`config.mk`:
```
export PLATFORM = ihp-sg13g2
export DESIGN_NAME = chat_sweep_ctrl
export DESIGN_NICKNAME = d
export VERILOG_FILES = /design/src/rtl/chat_sweep_ctrl.sv
export SDC_FILE = /design/constraint.sdc
export NUM_CORES = 1
export LEC_CHECK = 0
export ABC_AREA = 1
export BUFFER_PORTS_ARGS = -buffer_cell sg13g2_buf_2
export CORE_ASPECT_RATIO = 1.75
export CORE_MARGIN = 20
export CORE_UTILIZATION = 40
export DETAILED_ROUTE_END_ITERATION = 8
export PLACE_DENSITY_LB_ADDON = 0.08
export RECOVER_POWER = 100
export SLEW_MARGIN = 15
export SYNTH_ARGS = -nofsm -noshare
export SYNTH_HDL_FRONTEND = slang
export SYNTH_SLANG_ARGS = --single-unit
```
`constraint.sdc`:
```
create_clock -name clk -period 1.66 [get_ports clk]
set_clock_uncertainty 0.15 [all_clocks]
set_input_delay 0.249 -clock clk [delete_from_list [all_inputs] [get_ports clk]]
set_output_delay 0.249 -clock clk [all_outputs]
set_load 0.01 [all_outputs]
```
`src/rtl/chat_sweep_ctrl.sv`:
```
// rtl/chat_sweep_ctrl.sv - 32-vector truth-table sweep controller with mismatch counting.
module chat_sweep_ctrl #(
  parameter int SETTLE_CYCLES = 4
) (
  input  logic       clk,
  input  logic       rst_n,
  input  logic       start,
  input  logic       abort,
  output logic [4:0] stim,
  input  logic       resp_out1,
  input  logic       resp_out2,
  output logic       busy,
  output logic       done,
  output logic       pass,
  output logic [4:0] vec_idx,
  output logic [5:0] mismatch_cnt,
  output logic [4:0] first_fail_idx,
  output logic       first_fail_valid
);

  typedef enum logic [2:0] {IDLE, APPLY, SETTLE, SAMPLE, DONE} state_t;

  localparam logic [7:0] SETTLE_LOAD = 8'(SETTLE_CYCLES - 1);

  state_t     state;
  logic [7:0] settle_cnt;
  logic       exp1;
  logic       exp2;
  logic       mis;

  // Reference model evaluated on the vector index, not on the stim register.
  assign exp1 = ~((~vec_idx[4] & vec_idx[3]) | (vec_idx[2] & ~vec_idx[3]));
  assign exp2 = (vec_idx[1] & ~vec_idx[0]) | exp1;
  assign mis  = (resp_out1 != exp1) || (resp_out2 != exp2);

  always_ff @(posedge clk or negedge rst_n) begin
    if (!rst_n) begin
      state            <= IDLE;
      stim             <= '0;
      vec_idx          <= '0;
      busy             <= 1'b0;
      done             <= 1'b0;
      pass             <= 1'b0;
      mismatch_cnt     <= '0;
      first_fail_idx   <= '0;
      first_fail_valid <= 1'b0;
      settle_cnt       <= '0;
    end else if (abort && busy) begin
      // Results so far stay visible for diagnosis.
      state <= IDLE;
      stim  <= '0;
      busy  <= 1'b0;
      done  <= 1'b0;
      pass  <= 1'b0;
    end else begin
      case (state)
        IDLE, DONE: begin
          if (start && !abort) begin
            mismatch_cnt     <= '0;
            first_fail_idx   <= '0;
            first_fail_valid <= 1'b0;
            done             <= 1'b0;
            pass             <= 1'b0;
            vec_idx          <= '0;
            busy             <= 1'b1;
            state            <= APPLY;
          end
        end
        APPLY: begin
          stim       <= vec_idx;
          settle_cnt <= SETTLE_LOAD;
          state      <= SETTLE;
        end
        SETTLE: begin
          if (settle_cnt == 8'd0) state <= SAMPLE;
          else settle_cnt <= settle_cnt - 8'd1;
        end
        SAMPLE: begin
          if (mis) begin
            if (mismatch_cnt < 6'd32) mismatch_cnt <= mismatch_cnt + 6'd1;
            if (!first_fail_valid) begin
              first_fail_idx   <= vec_idx;
              first_fail_valid <= 1'b1;
            end
          end
          if (vec_idx == 5'd31) begin
            state <= DONE;
            busy  <= 1'b0;
            done  <= 1'b1;
            stim  <= '0;
            pass  <= (mismatch_cnt == 6'd0) && !mis;
          end else begin
            vec_idx <= vec_idx + 5'd1;
            state   <= APPLY;
          end
        end
        default: state <= IDLE;
      endcase
    end
  end

endmodule

```
==> results.md, run 1 <==
* Worst Max-Slew Pin Slew at roughly 320 ps
* Hpwl dp at approximately 5000 µm
* Remaining Overflow, GRT at 0
* Vias per cell at approximately 5.5
* Tapcells inserted at 0
* Cell mode on critical path: nand2_1
* Post-Synthesis Cells at roughly 230
* First-pass detailed-route iteration total at 4
* Share of cells above drive strength 1 at between 7 and 8%
* Worst r2r dst: mismatch_cnt[1]$_DFFE_PN0P_
* Initial core utilization at 41.5%
* R2R depth at 8
* Register area share after synthesis at 52.8%
* Worst Hold Launch: abort
* I/O Buffers at 30
* Endpoint, Worst Hold: state[0]$_DFFE_PN0P_
* Worst min-delay path class: in2reg
* Clock tree buffer depth at 2
* Fmax achieved at between 600 and 700 MHz
* Reg2Reg Setup Slack at ~180 ps
* Die height at about 160 µm
* CP Max Fanout at 7
* Final Power at about 1.6 mW
* Req. time, crit path at roughly 1600 ps
* Leakage Power at ~270 nW
* Slew Limit Headroom at slightly below 90%
* Die Wd at ~110 µm
* Largest net degree at the start of global routing at 9
* First-pass GRT wire length at a little under 10000 µm
* Synth-to-layout area growth at 13.8%
* Max-fanout violation count at 0
* Distinct cells, synth at 26
* Clock latency on the worst-skew pair at between 200 and 250 ps
* Core Area at between 8000 and 9000 µm²
* Worst Path Arrival at between 1000 and 1500 ps
* Synth Net Count at around 230
* CTS tree: built
* ANT cells at 0
* Die area at around 18000 µm²
* Wirelength per Cell at ~22 µm
* CP peak stage delay at approximately 210 ps
* Cts repair resizes at 0
* Final period utilization at between 80% and 90%
* Final nets at 288
* Crit. End Element: flip-flop
* Total routed wirelength at ~6300 µm
* Post-Syn Area at ~3300 µm²
* CP startpoint kind: flip-flop
* Gp weighted congestion at about 0.53
* Worst r2r src: state[0]$_DFFE_PN0P_
* RSZ-0062 raised after global routing: false
* Yosys reg bits at 36
* Area of the multi-input gates at 1360 µm²
* Synth Warn # at 1
* # clock sinks at 36
* Fillers at between 500 and 600
* Routed Antenna Nets at 0
* Row count at 31
* MaxCap Viol Count at 0
* Initial DRC count at 72
* TNS Setup at 0 ps
* CP cell instances: nor2b_2 -> nand2_2 -> inv_1 -> buf_1 -> nand2_1 -> nand3_1 -> nand2_1 -> nand2_1
* Reg clk slew, reported paths at around 40 ps
* Initial antenna violation count at 0
* Final Hold Fails at 0
* Fin crit period at approximately 1500 ps
* Slowest-stage cell, CP: dfrbpq_1
* # hold bufs at CTS at 0
* CTS root buffer: buf_4
* Commonest non-fill, non-tap cell in the layout: nand2_1
* GRT Total Usage at between 5 and 6%
* Setup-failing EPs final at 0
* Most frequent cells in the layout: nand2_1 (61), buf_1 (43), dfrbpq_1 (36)
* Worst vdd ir at 3250 µV
* Post-CTS Setup Inserts at 0
* Crit path kind: reg2reg
* Vias in the first global route at roughly 1.5k
* Number of top-level pins at 31
* Via count at around 1.6k
* Cells on Worst Hold Path at 4
* PwrDens at 412 nW/µm²
* H-tree levels at 3
* # DRC at 0
* Synthesized area per cell at 14.7 µm²
* FF/Latch Area at around 1800 µm²
* Outcome: completed
* CTS Buf Count at 9
* Final Slew Violations at 0
==> through the flow <==
step | hold slack [ps] | std cells | setup slack, ps | util (%) | instance area, µm²
4_1_cts | 111 | 284 | 198 | 48.0 | 3860
5_1_grt | 122 | 284 | 19.4 | 47.3 | 3800
2_1_floorplan | 99.0 | 227 | 452 | - | 3340
3_3_place_gp | 125 | 271 | 215 | 46.1 | 3710
3_5_place_dp | 127 | 271 | 225 | 46.1 | 3710
6_report | 132 | 284 | 184 | 47.3 | 3800
==> critical path: cells and delay by family (launching register included) <==
family,cells,cell delay [ps]
and+or+nand+nor,6,770
DFF,1,210
buffers and inverters,2,230
==> power by group <==
| group | switching, mW | internal (mW) |
|---|---|---|
| sequential | 0.000555 | 1.13 |
| clock | 0.206 | 0.206 |
| combinational | 0.0154 | 0.00656 |
==> worst max-delay path by stage <==
| stage | startpoint | end | slack (ps) | cells after the start |
|---|---|---|---|---|
| 6_report | state[0]$_DFFE_PN0P_ | mismatch_cnt[1]$_DFFE_PN0P_ | 180 | 8 |
| 5_1_grt | state[0]$_DFFE_PN0P_ | mismatch_cnt[0]$_DFFE_PN0P_ | 20 | 8 |
| 4_1_cts | state[0]$_DFFE_PN0P_ | mismatch_cnt[1]$_DFFE_PN0P_ | 200 | 8 |
| 3_5_place_dp | state[0]$_DFFE_PN0P_ | mismatch_cnt[1]$_DFFE_PN0P_ | 220 | 8 |
| 3_3_place_gp | vec_idx[3]$_DFFE_PN0P_ | first_fail_valid$_DFFE_PN0P_ | 220 | 9 |
| 2_1_floorplan | vec_idx[3]$_DFFE_PN0P_ | first_fail_idx[0]$_DFFE_PN0P_ | 450 | 8 |
==> kinds of logic (layout without fill, tap and decap cells) <==
| kind of cell | after synthesis | in the layout | share of synthesized area, % |
|---|---|---|---|
| AND/OR/NAND/NOR | 123 | 123 | 30.5 |
| flip-flops | 36 | 36 | 52.8 |
| buffers and inverters | 33 | 90 | 5.92 |
| AO/OA/AOI/OAI | 29 | 29 | 8.20 |
| XOR/XNOR | 6 | 6 | 2.61 |
==> Yosys cell counts, drive strengths merged <==
library cell,n,area share (%)
o21ai,17,4.6
nand3,9,2.4
nor4,1,0.33
nor2,24,5.6
xnor2,5,2.2
buf,3,0.76
nor3,10,3.2
nand2b,3,0.81
dfrbpq,36,53
nand2,62,14
inv,30,5.2
a22oi,1,0.32
nand4,11,3.6
nor2b,2,0.65
and2,1,0.27
xor2,1,0.43
a21o,1,0.38
a21oi,10,2.9
==> routing by layer <==
metal | routed length [µm] | global-route usage (%) | share of wire, % | vias up
Metal5 | 0 | 0 | 0 | -
Metal4 | 106 | 0 | 1.7 | 0
Metal3 | 2270 | 6.94 | 36 | 29
Metal2 | 3900 | 16.0 | 62 | 670
Metal1 | - | - | - | 876
==> registers in the layout, indices dropped and copies added (netlist names) <==
name,cells
done,1
settle_cnt,8
vec_idx,5
stim,5
first_fail_valid,1
pass,1
first_fail_idx,5
mismatch_cnt,6
state,3
busy,1
==> area by class of cell <==
cell class,instances,area share (%)
Clock inverter,4,0.573
Clock buffer,9,3.44
Timing Repair Buffer,47,9.16
Multi-Input combinational cell,158,35.9
Inverter,30,4.53
Sequential cell,36,46.4
Note: power is estimated with default switching activity, not from simulation.
==> run 2, diff against run 1 <==
--- a/config.mk
+++ b/config.mk
@@ -11,8 +11,10 @@
 export CORE_MARGIN = 20
 export CORE_UTILIZATION = 40
 export DETAILED_ROUTE_END_ITERATION = 8
+export HOLD_SLACK_MARGIN = 0.06
 export PLACE_DENSITY_LB_ADDON = 0.08
 export RECOVER_POWER = 100
+export SETUP_SLACK_MARGIN = 0.4
 export SLEW_MARGIN = 15
 export SYNTH_ARGS = -nofsm -noshare
 export SYNTH_HDL_FRONTEND = slang
==> results.md, run 2 (synthesized netlist as in run 1, its figures left out) <==
* Vias in the first global route at roughly 1.6k
* R2R depth at 9
* CP Max Fanout at 5
* Die height at ~160 µm
* Final Slew Violations at 0
* Clock latency on the worst-skew pair at around 220 ps
* Number of top-level pins at 31
* Net Sw Frac at approximately 14%
* Final period utilization at approximately 87%
* Reg with most FFs: settle_cnt
* Worst setup endpoint: first_fail_idx[1]$_DFFE_PN0P_
* Via count at roughly 1.8k
* Initial core utilization at 41.5%
* CP startpoint kind: flip-flop
* ANT cells at 0
* Worst vdd ir at 5130 µV
* CTS tree: built
* Req. time, crit path at 1620 ps
* Remaining Overflow, GRT at 0
* Max reg flops at 8
* P_sw at between 0.2 and 0.25 mW
* Outcome: completed
* Worst Path Arrival at about 1400 ps
* Reg2Reg Setup Slack at 220 ps
* Most Used Layer, Global Route: Metal2
* Gp weighted congestion at about 0.53
* Worst Max-Slew Pin Slew at ~290 ps
* Vias per cell at between 5 and 6
* Largest net degree at the start of global routing at 9
* Core Area at 8040 µm²
* H-tree levels at 3
* GRT Total Usage at between 5 and 6%
* Fin crit period at about 1400 ps
* PwrDens at between 300 and 400 nW/µm²
* Die Wd at roughly 110 µm
* Synth-to-layout area growth at 30.5%
* Worst min-delay path class: reg2reg
* Row count at 31
* Crit. Startpoint: state[0]$_DFFE_PN0P_
* Metal4 Resource Use GR at less than 1%
* Slew Limit Headroom at between 80% and 90%
* First-pass GRT wire length at ~11000 µm
* Flop pwr share at between 70% and 80%
* Max-fanout violation count at 0
* RSZ-0062 raised after global routing: true
* Commonest non-fill, non-tap cell in the layout: buf_1
* Crit. End Element: flip-flop
* Routing usage on Metal3 at ~6.9%
* Initial DRC count at ~130
* Logic pwr share at 1.5%
* CTS Buf Count at 9
* MaxCap Viol Count at 0
* I/O Buffers at 30
* Routed Antenna Nets at 0
* Clock tree buffer depth at 2
* TNS Setup at 0 ps
* Worst r2r src: state[0]$_DFFE_PN0P_
* Final Hold Fails at 0
* Reg clk slew, reported paths at about 40 ps
* Internal power at approximately 1.3 mW
* Share of cells above drive strength 1 at 21.6%
* Final nets at ~330
* First-pass detailed-route iteration total at 4
* Total routed wirelength at between 7000 and 8000 µm
* # clock sinks at 36
* Biggest regs: settle_cnt: 8 flops, mismatch_cnt: 6 flops
* Hpwl dp at about 5000 µm
* Final core utilization at between 50 and 60%
* # hold bufs at CTS at 0
* Initial antenna violation count at 0
* Crit path kind: reg2reg
* Wirelength per Cell at ~22 µm
* Most frequent cells in the layout: buf_1 (72), nand2_1 (48), dfrbpq_1 (33)
* Setup-failing EPs final at 0
* # DRC at 0
* Clock share of power at a little over a quarter
* Tapcells inserted at 0
* Die area at roughly 18000 µm²
* Leakage Power at between 200 and 250 nW
* Global Route Metal2 Usage at approximately 17%
* Fmax achieved at 696 MHz
* Worst r2r dst: first_fail_idx[1]$_DFFE_PN0P_
* CTS root buffer: buf_4
[run 2: changes by cell type in the layout (fill, tap and decap cells not counted), moves of 6 or more]
cell / delta
nand2_1: -13
buf_1: +29
nand2_2: +13
inv_2: +6
inv_1: -7
nor2_1: -8
buf_2: +6
nor2_2: +8
[run 2: worst min path at each step]
stage	depth (start not counted)	endpoint	startpoint	slack, ps
after floorplan	2	settle_cnt[7]$_DFFE_PN0P_	settle_cnt[7]$_DFFE_PN0P_	100
after global placement	2	first_fail_idx[2]$_DFFE_PN0P_	first_fail_idx[2]$_DFFE_PN0P_	130
after detailed placement	2	first_fail_idx[2]$_DFFE_PN0P_	first_fail_idx[2]$_DFFE_PN0P_	130
after CTS	1	stim[1]$_DFFE_PN0P_	rst_n	110
after global routing	4	state[0]$_DFFE_PN0P_	abort	130
final	2	first_fail_idx[2]$_DFFE_PN0P_	first_fail_idx[2]$_DFFE_PN0P_	130
[run 2: final cells by class]
| class | count | area (µm²) |
|---|---|---|
| Clock inverter | 4 | 21.8 |
| Clock buffer | 9 | 131 |
| Timing Repair Buffer | 91 | 789 |
| Multi-Input combinational cell | 158 | 1460 |
| Sequential cell | 36 | 1770 |
| Fill cell | 524 | 3680 |
| Inverter | 30 | 189 |
[run 2: power by group through the flow]
stage,clock network (mW),registers [mW],logic (mW)
after detailed placement,0,1.15,0.0231
after CTS,0.430,1.13,0.0236
after global placement,0,1.15,0.0229
after global routing,0.460,1.13,0.0254
final,0.406,1.13,0.0227
after floorplan,0,1.15,0.00229
[run 2: repair_timing]
action | 4_1_cts | 5_1_grt
pin swaps | 14 | 22
gates cloned | 0 | 0
setup endpoints to repair | 25 | 32
resized for setup | 17 | 48
setup buffers | 22 | 22
[run 2: per-layer routing]
layer	part of all wire, %	wire length [µm]
Metal2	60	4290
Metal3	34	2420
Metal4	5.9	422
Metal5	0.35	25
[run 2: stage by stage]
step                cell area (µm²)  setup WS [ps]  hold WS, ps  std cells  power, mW
global route                   4360            127          126        328       1.62
finish                         4360            222          134        328       1.56
global placement               3710            215          125        271       1.17
detailed placement             3710            225          127        271       1.17
CTS                            4090            359          111        306       1.59
floorplan                      3340            452         99.0        227       1.15
[run 2: worst max-delay path, cell delays in order, from the launching register on]
cell and delay (ps):
dfrbpq_1 220, nor2b_1 160, nand2_1 140, buf_1 110, a21oi_2 110, buf_1 110, nand3_1 120, buf_4 120
nand2_1 40, nand2_1 40
==> run 3, diff against run 2 <==
--- a/config.mk
+++ b/config.mk
@@ -7,7 +7,6 @@
 export LEC_CHECK = 0
 export ABC_AREA = 1
 export BUFFER_PORTS_ARGS = -buffer_cell sg13g2_buf_2
-export CORE_ASPECT_RATIO = 1.75
 export CORE_MARGIN = 20
 export CORE_UTILIZATION = 40
 export DETAILED_ROUTE_END_ITERATION = 8
==> results.md, run 3 (synthesized netlist as in run 1, its figures left out) <==
* Worst Hold Launch: settle_cnt[7]$_DFFE_PN0P_
* Final core utilization at ~54%
* Fin crit period at 1430 ps
* CP peak stage delay at 200 ps
* R2R depth at 10
* Remaining Overflow, GRT at 0
* Crit. End Element: flip-flop
* Final period utilization at a little under nine tenths
* PwrDens at ~360 nW/µm²
* Fillers at 489
* I/O Buffers at 30
* Worst min-delay path class: reg2reg
* Slew Limit Headroom at 87.9%
* Worst Path Arrival at about 1400 ps
* Setup-failing EPs final at 0
* CP cell instances: nor2b_1 -> nand2_1 -> buf_1 -> buf_8 -> buf_8 -> nor2_1 -> inv_2 -> nand2_2 -> a21oi_2 -> o21ai_1
* Initial core utilization at 42.1%
* CP startpoint kind: flip-flop
* Cell mode on critical path: buf_8
* # DRC at 0
* Via count at about 1.7k
* Final nets at roughly 320
* Row count at 23
* H-tree levels at 3
* Routed Antenna Nets at 0
* Final Hold Fails at 0
* Max reg flops at 8
* CP Max Fanout at 3
* CTS tree: built
* P_sw at between 0.2 and 0.25 mW
* Gp weighted congestion at approximately 0.5
* Core Area at 7930 µm²
* FF/Latch Area at 1770 µm²
* Total routed wirelength at ~6700 µm
* Initial DRC count at 81
* Cells on Worst Hold Path at 2
* Slowest-stage cell, CP: dfrbpq_1
* Reg2Reg Setup Slack at 230 ps
* MaxCap Viol Count at 0
* Outcome: completed
* Internal power at roughly 1.3 mW
* Die Wd at 131 µm
* Leakage Power at between 200 and 250 nW
* CTS Buf Count at 9
* Tapcells inserted at 0
* Biggest regs: settle_cnt: 8 flops, mismatch_cnt: 6 flops
* Worst r2r dst: vec_idx[2]$_DFFE_PN0P_
* Initial antenna violation count at 0
* Crit path kind: reg2reg
* Share of cells above drive strength 1 at approximately a quarter
* Area of the multi-input gates at approximately 1500 µm²
* CP top delay family: simple AND/OR/NAND/NOR gates
* Flop pwr share at roughly 73%
* Largest net degree at the start of global routing at 9
* RSZ-0062 raised after global routing: true
* Die area at roughly 17000 µm²
* # hold bufs at CTS at 0
* Max-fanout violation count at 0
* Wirelength per Cell at 21.1 µm
* Most frequent cells in the layout: buf_1 (59), nand2_1 (43), dfrbpq_1 (34)
* Reg clk slew, reported paths at ~40 ps
* TNS Setup at 0 ps
* First-pass detailed-route iteration total at 4
* Worst Max-Slew Pin Slew at 304 ps
* # clock sinks at 36
* Logic pwr share at under 10%
* Final Slew Violations at 0
* Number of top-level pins at 31
* Hpwl dp at ~4600 µm
* Clock tree buffer depth at 2
* Vias per cell at about 5.5
* Worst path bufs/invs at 4
* Vias in the first global route at 1707
* GRT Total Usage at 5.37%
* Req. time, crit path at 1610 ps
* Worst r2r src: state[0]$_DFFE_PN0P_
* Fmax achieved at around 700 MHz
* Die height at ~130 µm
* CTS root buffer: buf_4
* Commonest non-fill, non-tap cell in the layout: buf_1
* First-pass GRT wire length at 10200 µm
* ANT cells at 0
* Clock share of power at roughly a quarter
* Worst vdd ir at about 4600 µV
* Net Sw Frac at a little over an eighth
* Clock latency on the worst-skew pair at ~230 ps
* Reg with most FFs: settle_cnt
* Endpoint, Worst Hold: settle_cnt[7]$_DFFE_PN0P_
* Synth-to-layout area growth at 28.9%
run 3: cell count changes in the layout (fill, tap and decap cells not counted), moves of 2 or more:
cell / delta
nand2_1: -5
buf_1: -13
nand2_2: +5
nor2_2: -2
buf_2: +2
nor2_1: +2
run 3: layer usage:
layer	wire length [µm]	up-vias	global-route usage [%]
Metal1	-	943	-
Metal2	3390	762	12.8
Metal3	3150	26	9.11
Metal4	151	0	0
Metal5	0	-	0
run 3: through the flow:
| stage | power, mW | setup slack, ps | area [µm²] | cells | hold WS, ps |
|---|---|---|---|---|---|
| final | 1.56 | 234 | 4310 | 317 | 124 |
| after global routing | 1.61 | 141 | 4310 | 317 | 120 |
| after CTS | 1.57 | 382 | 4120 | 308 | 105 |
| after detailed placement | 1.17 | 233 | 3710 | 271 | 116 |
| after global placement | 1.17 | 264 | 3710 | 271 | 119 |
| after floorplan | 1.15 | 452 | 3340 | 227 | 99.0 |
run 3: layout make-up:
cell class              count  area share, %
clock buffers               9           3.03
clock inverters             4          0.506
inverters                  30           4.38
multi-input cells         158           34.5
flip-flops and latches     36           41.0
repair buffers             80           16.6
run 3: power groups by stage:
stage	clock network, mW	registers [mW]	logic [mW]
finish	0.402	1.13	0.0219
detailed placement	0	1.15	0.0229
CTS	0.416	1.13	0.0233
floorplan	0	1.15	0.00229
global placement	0	1.15	0.0230
global route	0.452	1.13	0.0249
run 3: how the worst max path moves through the flow:
stage	from	end	slack, ps	depth (start not counted)
floorplan	vec_idx[3]$_DFFE_PN0P_	first_fail_idx[0]$_DFFE_PN0P_	450	8
global placement	vec_idx[3]$_DFFE_PN0P_	mismatch_cnt[0]$_DFFE_PN0P_	260	9
detailed placement	vec_idx[3]$_DFFE_PN0P_	first_fail_valid$_DFFE_PN0P_	230	9
CTS	state[0]$_DFFE_PN0P_	pass$_DFFE_PN0P_	380	9
global route	state[1]$_DFFE_PN0P_	settle_cnt[4]$_DFFE_PN0P_	140	7
finish	state[0]$_DFFE_PN0P_	vec_idx[2]$_DFFE_PN0P_	230	10
run 3: worst min-delay path: cells and delay by family (launching register included):
| kind | cells | cell delay, ps |
|---|---|---|
| DFF | 1 | 170 |
| buffers and inverters | 1 | 40 |
| AOI/OAI and AO/OA | 1 | 30 |
run 3: what timing repair did:
action,CTS,global route
setup buffers,24,9
setup endpoints to repair,24,34
endpoints found under the hold margin,0,0
gates cloned,0,0
pin swaps,12,20
gates resized for setup,17,60
